`src/rtl/ram_pkg.sv`:
```
// ram_pkg -- shared definitions for the RAM BIST engine.
//   ADDR_W_DEF / DATA_W_DEF : default RAM geometry (1024 x 8)
//   state_t                 : BIST controller state encoding
package ram_pkg;

  localparam int ADDR_W_DEF = 10;
  localparam int DATA_W_DEF = 8;

  typedef enum logic [2:0] {
    ST_IDLE,
    ST_WRITE,
    ST_READ,
    ST_DRAIN,
    ST_DONE
  } state_t;

endpackage

```
`src/rtl/ram_bist_patgen.sv`:
```
// ram_bist_patgen -- test pattern word for one address.
//   addr_lsb : low DATA_W bits of the RAM address
//   seed     : run seed
//   pass     : 0 = true pattern, 1 = complemented pattern
//   word     : pattern word
module ram_bist_patgen #(
  parameter int DATA_W = 8
) (
  input  logic [DATA_W-1:0] addr_lsb,
  input  logic [DATA_W-1:0] seed,
  input  logic              pass,
  output logic [DATA_W-1:0] word
);

  logic [DATA_W-1:0] base;

  assign base = addr_lsb ^ seed;
  assign word = pass ? ~base : base;

endmodule

```
`src/rtl/ram_bist.sv`:
```
// ram_bist -- two-pass write/read-back self test for a synchronous RAM.
// Ports:
//   clk, rst              : clock, asynchronous active-high reset
//   start, seed           : launch request (IDLE/DONE only) and pattern seed
//   addr, din, w_en, dout : RAM interface (dout valid one cycle after addr)
//   busy, done            : run in progress / run complete (sticky)
//   fail, fail_addr/data  : sticky failure flag, first failing address and read value
//   err_cnt               : saturating mismatch count, present only when
//                           RAM_BIST_ERRCNT_EN is defined
module ram_bist
  import ram_pkg::*;
#(
  parameter int ADDR_W = ADDR_W_DEF,
  parameter int DATA_W = DATA_W_DEF
) (
  input  logic              clk,
  input  logic              rst,
  input  logic              start,
  input  logic [DATA_W-1:0] seed,
  output logic [ADDR_W-1:0] addr,
  output logic [DATA_W-1:0] din,
  output logic              w_en,
  input  logic [DATA_W-1:0] dout,
  output logic              busy,
  output logic              done,
  output logic              fail,
  output logic [ADDR_W-1:0] fail_addr,
  output logic [DATA_W-1:0] fail_data
`ifdef RAM_BIST_ERRCNT_EN
  ,
  output logic [ADDR_W:0]   err_cnt
`endif
);

  localparam logic [ADDR_W-1:0] ADDR_MAX = '1;

  state_t            state_reg, state_next;
  logic              pass_reg, pass_next;
  logic [ADDR_W-1:0] addr_reg, addr_next;
  logic [DATA_W-1:0] seed_reg, seed_next;
  logic              cmp_valid_reg;
  logic [ADDR_W-1:0] cmp_addr_reg;
  logic              start_ok;
  logic              mismatch;
  logic [DATA_W-1:0] wr_word;
  logic [DATA_W-1:0] exp_word;

  assign start_ok = start && (state_reg == ST_IDLE || state_reg == ST_DONE);

  always_comb begin
    state_next = state_reg;
    pass_next  = pass_reg;
    addr_next  = addr_reg;
    seed_next  = seed_reg;
    case (state_reg)
      ST_IDLE, ST_DONE: begin
        if (start) begin
          state_next = ST_WRITE;
          pass_next  = 1'b0;
          addr_next  = '0;
          seed_next  = seed;
        end
      end
      ST_WRITE: begin
        if (addr_reg == ADDR_MAX) begin
          state_next = ST_READ;
          addr_next  = '0;
        end else begin
          addr_next = addr_reg + 1'b1;
        end
      end
      ST_READ: begin
        addr_next = addr_reg + 1'b1;
        if (addr_reg == ADDR_MAX) begin
          state_next = ST_DRAIN;
          addr_next  = '0;
        end
      end
      ST_DRAIN: begin
        addr_next = '0;
        if (!pass_reg) begin
          state_next = ST_WRITE;
          pass_next  = 1'b1;
        end else begin
          state_next = ST_DONE;
        end
      end
      default: state_next = ST_IDLE;
    endcase
  end

  // Write data is generated for the *next* address so din/w_en can be
  // registered and still line up with addr.
  ram_bist_patgen #(.DATA_W(DATA_W)) u_patgen_wr (
    .addr_lsb (addr_next[DATA_W-1:0]),
    .seed     (seed_next),
    .pass     (pass_next),
    .word     (wr_word)
  );

  // Expected data for the address read one cycle earlier.
  ram_bist_patgen #(.DATA_W(DATA_W)) u_patgen_exp (
    .addr_lsb (cmp_addr_reg[DATA_W-1:0]),
    .seed     (seed_reg),
    .pass     (pass_reg),
    .word     (exp_word)
  );

  assign mismatch = cmp_valid_reg && (dout != exp_word);

  always_ff @(posedge clk or posedge rst) begin
    if (rst) begin
      state_reg     <= ST_IDLE;
      pass_reg      <= 1'b0;
      addr_reg      <= '0;
      seed_reg      <= '0;
      cmp_valid_reg <= 1'b0;
      cmp_addr_reg  <= '0;
      din           <= '0;
      w_en          <= 1'b0;
      busy          <= 1'b0;
      done          <= 1'b0;
      fail          <= 1'b0;
      fail_addr     <= '0;
      fail_data     <= '0;
    end else begin
      state_reg     <= state_next;
      pass_reg      <= pass_next;
      addr_reg      <= addr_next;
      seed_reg      <= seed_next;
      cmp_valid_reg <= (state_reg == ST_READ);
      cmp_addr_reg  <= addr_reg;
      w_en          <= (state_next == ST_WRITE);
      din           <= (state_next == ST_WRITE) ? wr_word : '0;
      busy          <= (state_next == ST_WRITE) || (state_next == ST_READ) ||
                       (state_next == ST_DRAIN);
      if (start_ok) begin
        done      <= 1'b0;
        fail      <= 1'b0;
        fail_addr <= '0;
        fail_data <= '0;
      end else begin
        if (state_reg == ST_DRAIN && pass_reg) done <= 1'b1;
        // Only the first mismatch of a run is recorded.
        if (mismatch && !fail) begin
          fail      <= 1'b1;
          fail_addr <= cmp_addr_reg;
          fail_data <= dout;
        end
      end
    end
  end

  assign addr = addr_reg;

`ifdef RAM_BIST_ERRCNT_EN
  always_ff @(posedge clk or posedge rst) begin
    if (rst) begin
      err_cnt <= '0;
    end else if (start_ok) begin
      err_cnt <= '0;
    end else if (mismatch && (err_cnt != {(ADDR_W+1){1'b1}})) begin
      err_cnt <= err_cnt + 1'b1;
    end
  end
`endif

endmodule

```
`config.mk`:
```
export PLATFORM = ihp-sg13g2
export DESIGN_NAME = ram_bist
export DESIGN_NICKNAME = d
export VERILOG_FILES = /design/src/rtl/ram_pkg.sv /design/src/rtl/ram_bist_patgen.sv /design/src/rtl/ram_bist.sv
export SDC_FILE = /design/constraint.sdc
export NUM_CORES = 1
export LEC_CHECK = 0
export BUFFER_PORTS_ARGS = -buffer_cell sg13g2_buf_2
export CORE_UTILIZATION = 35
export DETAILED_ROUTE_END_ITERATION = 7
export PLACE_DENSITY = 0.64
export SYNTH_ARGS = -nofsm -noshare
export SYNTH_HDL_FRONTEND = slang
export SYNTH_HIERARCHICAL = 1
export SYNTH_SLANG_ARGS = --single-unit
```
`constraint.sdc`:
```
create_clock -name clk -period 1.92 [get_ports clk]
set_clock_uncertainty 0.15 [all_clocks]
set_input_delay 0.192 -clock clk [delete_from_list [all_inputs] [get_ports clk]]
set_output_delay 0.192 -clock clk [all_outputs]
set_load 0.005 [all_outputs]
```
==> results of run 1 <==
metal layers:
metal   up-vias  routed length [um]  global-route usage, %
Metal1     1172                   -                      -
Metal2      952                5290                   13.7
Metal3       26                4470                   8.42
Metal4        0                 109                      0
Metal5        -                   0                      0
power groups by stage:
stage                     Clock [uW]  Combinational [uW]  Sequential, uW
after global placement             0                 743            2230
after detailed placement           0                 744            2230
after floorplan                    0                 529            2220
final                            982                 755            2220
after CTS                       1000                 776            2220
after global routing            1060                 851            2230
critical path: stages (launching register included):
cell and delay [ns]:
dfrbpq_1 0.22, buf_1 0.19, xnor2_1 0.12, xor2_1 0.11, nor4_1 0.20, a21oi_1 0.23
buf_1 0.19, mux2_1 0.16
through the flow:
step           cells  cell area (sq um)
2_1_floorplan    272               5600
3_3_place_gp     346               6120
3_5_place_dp     346               6120
4_1_cts          381               6800
5_1_grt          381               6800
6_report         381               6800
synth_stat cells (all sizes together):
cell type	number	share of area, %
mux2	30	9.7
buf	13	4.0
nand2b	5	0.81
a21oi	9	1.5
or2	1	0.16
nand2	7	0.91
inv	8	0.78
xor2	8	2.1
nand3b	1	0.23
dfrbpq	63	55
nor2	7	0.91
a21o	6	1.4
nand4	6	1.2
o21ai	9	1.5
nor2b	3	0.49
nor3	4	0.78
nor4	3	0.78
and2	46	7.5
xnor2	33	8.6
and3	1	0.23
and4	1	0.26
nand3	5	0.81
a22oi	3	0.58
repair_timing:
item                                    CTS  global route
endpoints found under the hold margin    18             0
hold buffers                             17             0
endpoints found under the setup margin    0             0
worst max path at each step:
stage / from / endpoint / cells after the start / slack (ns)
finish: pass_reg / fail_addr[4] / 7 / 0.24
global route: pass_reg / fail_addr[4] / 7 / 0.09
CTS: pass_reg / fail_addr[4] / 7 / 0.22
detailed placement: pass_reg / fail_addr[4] / 7 / 0.23
global placement: pass_reg / fail_addr[0] / 7 / 0.28
floorplan: rst / addr[0] / 1 / 0.27
area by class of cell:
type | count | area [sq um] | share of cell area [%]
repair buffers | 104 | 1020 | 15.0
flip-flops and latches | 63 | 3090 | 45.4
multi-input cells | 188 | 2250 | 33.1
inverters | 8 | 43.5 | 0.641
clock buffers | 17 | 392 | 5.77
clock inverters | 1 | 5.44 | 0.0801
cells by family after synthesis:
kind of cell | count (synthesis)
AND/OR/NAND/NOR | 90
flip-flops | 63
XOR/XNOR | 41
multiplexers | 30
AO/OA/AOI/OAI | 27
buffers and inverters | 21
==> out/results.ini, run 1 <==
[floorplanning]
initial_core_util_pct = 35.6
fp.dieH_um = 162
num_io_pins = 59
row_count = 33
taps = 0
die_w_um = 162
dieArea_sq_um = 26100
core_region_area_sq_um = 15700

[cells_and_area]
nets = 401
final_core_util_pct = 43.2
final_cell_mix = dfrbpq_1, buf_2, and2_1
final_layout_size_suffix_gt1_share_pct = 21.0
synthToLayoutAreaGrowth_pct = 21.3
nFillCells = 934
mostFrequentLayoutCell = dfrbpq_1
num_antenna_cells = 0

[grt]
grt_pass1_vias = 2375
grt_pass1_wl_um = 15500
grt_remaining_overflow = 0
grt_usage_pct = 5.38
antenna_found_initial = 0
grt_max_degree = 17

[timing]
worst_slew_pin_slew_ns = 0.340
setup_tns_ns = 0
relSlewSlack_pct = 86.5
fin_ws_ns = 0.236
hold_viol = 0
fin_crit_ns = 1.68
period_share_pct = 87.7
hold-worst-slack_ns = 0.0532
setup_viol = 0
drv_fanout = 1
rsz0062_at_grt = no
slew_violations = 0
fmax_mhz = 594

[power]
p_sw_share_pct = 20.2
p_leak_uw = 0.606
p_int_uw = 3150
power_uw = 3950
clkPwrFrac_pct = 24.8
ir_drop_mv = 5.26
p_per_area_nw_per_um2 = 582
power.share.sequential_pct = 56.1
p_sw_uw = 799
combinationalPowerShare_pct = 19.1

[place]
dp_slack_ns = 0.234
dp_hpwl_um = 7700
io_buffers = 58
finalWeightedCongestion = 0.468

[logic_synthesis]
yosys.cell_types.count = 29
avgSynthCellArea_sq_um = 20.6
yosys_warnings = 5
synth_simple_gate_area_share_pct = 15.0
synth_compound_area_share_pct = 4.86
seq_area_frac_synth_pct = 55.1
synth_area_sq_um = 5600
syn-num-nets = 291
synth.ff_latch_count = 63
synth_comb_area_leader = simple AND/OR/NAND/NOR gates
syn_inst = 272
synth_mux_area_share_pct = 9.72
synth_xor_area_share_pct = 10.6

[clock_tree]
path_clk_slew_ns = 0.03
clock_latency_ns = 0.33
cts-root-buf = buf_4
cts_made_buffers = 17
htree_levels = 4
cts_tree = done
numClockSinks = 63
cts_setup_buffers = 0
cts.path.max_buffers = 2
cts.repair.resized = 0

[run]
maxCapViolations = 0

[route]
route.detailed.drc = 0
routedWlPerCell_um = 25.9
vias = 2150
routed_wl_um = 9860
routed_via_density = 5.64
drt-initial-drc-count = 73
firstDrtPassIters = 4
antenna_left = 0

[worst_setup_path]
rr_worst_depth = 7
r2r_start = pass_reg
rrSetupSlack_ns = 0.24
required_ns = 1.99
worstSetupPathType = reg2reg
cp-start-kind = flop
crit_path_max_fanout = 6
arrival_ns = 1.75
reg2reg_to = fail_addr[4]
end_kind = flop

[run_status]
violations = fanout limit
outcome = complete, but fails checks

[worst_hold_path]
hold_path.class = in2async

(Power assumes the default switching activity.)
==> run 2: changes to the inputs <==
--- a/config.mk
+++ b/config.mk
@@ -5,10 +5,10 @@
 export SDC_FILE = /design/constraint.sdc
 export NUM_CORES = 1
 export LEC_CHECK = 0
-export BUFFER_PORTS_ARGS = -buffer_cell sg13g2_buf_2
 export CORE_UTILIZATION = 35
 export DETAILED_ROUTE_END_ITERATION = 7
-export PLACE_DENSITY = 0.64
+export DONT_BUFFER_PORTS = 1
+export PLACE_DENSITY = 0.6
 export SYNTH_ARGS = -nofsm -noshare
 export SYNTH_HDL_FRONTEND = slang
 export SYNTH_HIERARCHICAL = 1
==> run 2 against run 1 <==
The flow still finishes with violations (fanout limit). Clock power increased by 0.9%. Critical path depth did not move. Sequential share of layout area up 3.7 points. Count of clock-buffer cells in the layout unchanged. Combinational power shrank 15%.
==> out/results.ini, run 2 (same netlist as run 1, synthesis figures left out) <==
[clock_tree]
holdBufCountCts = 18  ; +1
cts_setup_buffers = 0  ; unchanged
cts_tree = done
cts_made_buffers = 17  ; unchanged
cts-root-buf = buf_4
cts.repair.resized = 0  ; unchanged
htree_levels = 4  ; unchanged
path_clk_slew_ns = 0.03  ; about the same
numClockSinks = 63  ; unchanged
cts.path.max_buffers = 2  ; unchanged
clock_latency_ns = 0.33  ; about the same

[place]
io_buffers = 0  ; -100%
dp_hpwl_um = 7540  ; -2.1%
finalWeightedCongestion = 0.466  ; -0.41%

[run_status]
violations = fanout limit
outcome = complete, but fails checks

[cells_and_area]
register_area_sq_um = 3090  ; unchanged
final_layout_size_suffix_gt1_share_pct = 6.81  ; -14 points
nets = 343  ; -14%
final_cell_mix = dfrbpq_1, and2_1, xnor2_1
nFillCells = 946  ; +1.3%
multi_input_area_sq_um = 2250  ; unchanged
synthToLayoutAreaGrowth_pct = 12.2
mostFrequentLayoutCell = dfrbpq_1
num_antenna_cells = 0  ; unchanged
final_core_util_pct = 39.9  ; -3.2 points

[run]
maxCapViolations = 0  ; unchanged

[timing]
relSlewSlack_pct = 86.5  ; about the same
setup_viol = 0  ; unchanged
period_share_pct = 86.1  ; -1.6 points
fmax_mhz = 605  ; +1.8%
hold_viol = 0  ; unchanged
worst_slew_pin_slew_ns = 0.340  ; +0.0000374 ns
drv_fanout = 1  ; unchanged
slew_violations = 0  ; unchanged
setup_tns_ns = 0  ; unchanged
hold-worst-slack_ns = 0.0864  ; +0.0332 ns
rsz0062_at_grt = no
fin_crit_ns = 1.65  ; -0.0305 ns

[grt]
grt_usage_pct = 5.53  ; +0.16 points
grt_pass1_vias = 2244  ; -5.5%
grt_pass1_wl_um = 15600  ; +1.0%
grt_remaining_overflow = 0  ; unchanged
grt_max_degree = 17  ; unchanged
antenna_found_initial = 0  ; unchanged

[route]
drt-initial-drc-count = 112  ; +53%
routed_via_density = 6.34  ; +12%
antenna_left = 0  ; unchanged
route.detailed.drc = 0  ; unchanged
routedWlPerCell_um = 31.1  ; +20%
firstDrtPassIters = 4  ; unchanged
routed_wl_um = 10000  ; +1.8%
vias = 2049  ; -4.7%

[power]
ir_drop_mv = 7.59  ; +44%
p_per_area_nw_per_um2 = 615  ; +5.7%
p_leak_uw = 0.631  ; +4.1%
power_uw = 3860  ; -2.3%

[worst_hold_path]
hold_path.class = reg2reg
min_to = cmp_addr_reg[4]
min_from = addr[4]
min_path_cells = 0

[floorplanning]
fp.dieH_um = 162  ; unchanged
dieArea_sq_um = 26100  ; unchanged
num_io_pins = 59  ; unchanged
initial_core_util_pct = 35.6  ; unchanged
taps = 0  ; unchanged
die_w_um = 162  ; unchanged
row_count = 33  ; unchanged
core_region_area_sq_um = 15700  ; unchanged

[worst_setup_path]
arrival_ns = 1.72  ; -0.03 ns
worstSetupPathType = reg2reg
crit_chain = buf_1 > xnor2_1 > xor2_1 > nor4_2 > a21oi_1 > buf_2 > mux2_1
cp-start-kind = flop
cp_slowest_cell = dfrbpq_1
reg2reg_to = fail_data[0]
end_kind = flop
required_ns = 1.99  ; about the same
cpPeakStageDelay_ns = 0.31  ; +0.08 ns
crit_path_max_fanout = 8  ; +2
rr_worst_depth = 7  ; unchanged
r2r_start = pass_reg
rrSetupSlack_ns = 0.27  ; +0.03 ns

## run 2: changes by cell type in the layout (fill, tap and decap cells not counted)
| cell | change |
|---|---|
| buf_1 | -1 |
| buf_4 | +1 |
| dlygate4sd3_1 | +1 |
| buf_2 | -59 |
## run 2: report_power, final
| group | internal (uW) | switching (uW) | total [uW] |
|---|---|---|---|
| Combinational | 344 | 297 | 642 |
| Clock | 628 | 362 | 991 |
| Sequential | 2110 | 122 | 2230 |
| Total | 3080 | 782 | 3860 |
## run 2: cell type report
class / count / share of cell area [%]
Timing Repair Buffer: 46 / 8.08
Sequential cell: 63 / 49.1
Clock buffer: 17 / 6.24
Multi-Input combinational cell: 188 / 35.8
Inverter: 8 / 0.693
Clock inverter: 1 / 0.0866
## run 2: critical path: cells and delay by family, from the launching register on
family / cells / cell delay, ns
AOI/OAI and AO/OA: 1 / 0.22
xor gates and xnor gates: 2 / 0.25
buffers and inverters: 2 / 0.36
DFF: 1 / 0.31
muxes: 1 / 0.18
and+or+nand+nor: 1 / 0.07
## run 2: layer usage
layer,global-route usage [%],vias to the layer above,routed length [um]
Metal1,-,1064,-
Metal2,13.5,957,5120
Metal5,0,-,0
Metal4,0.0347,0,116
Metal3,9.05,28,4800
## run 2: worst max-delay path by stage
stage | startpoint | endpoint | cells past startpoint
final | pass_reg | fail_data[0] | 7
after global routing | pass_reg | fail_addr[2] | 7
after CTS | pass_reg | fail_data[3] | 7
after detailed placement | pass_reg | fail_addr[8] | 7
after global placement | pass_reg | fail_addr[8] | 7
after floorplan | rst | addr[0] | 1
## run 2: metrics by stage
stage / std cells / worst slack, ns / instance area [sq um]
after floorplan: 272 / 0.266 / 5600
after detailed placement: 287 / 0.254 / 5590
after global placement: 287 / 0.310 / 5590
after global routing: 323 / 0.125 / 6290
after CTS: 323 / 0.263 / 6290
final: 323 / 0.266 / 6290
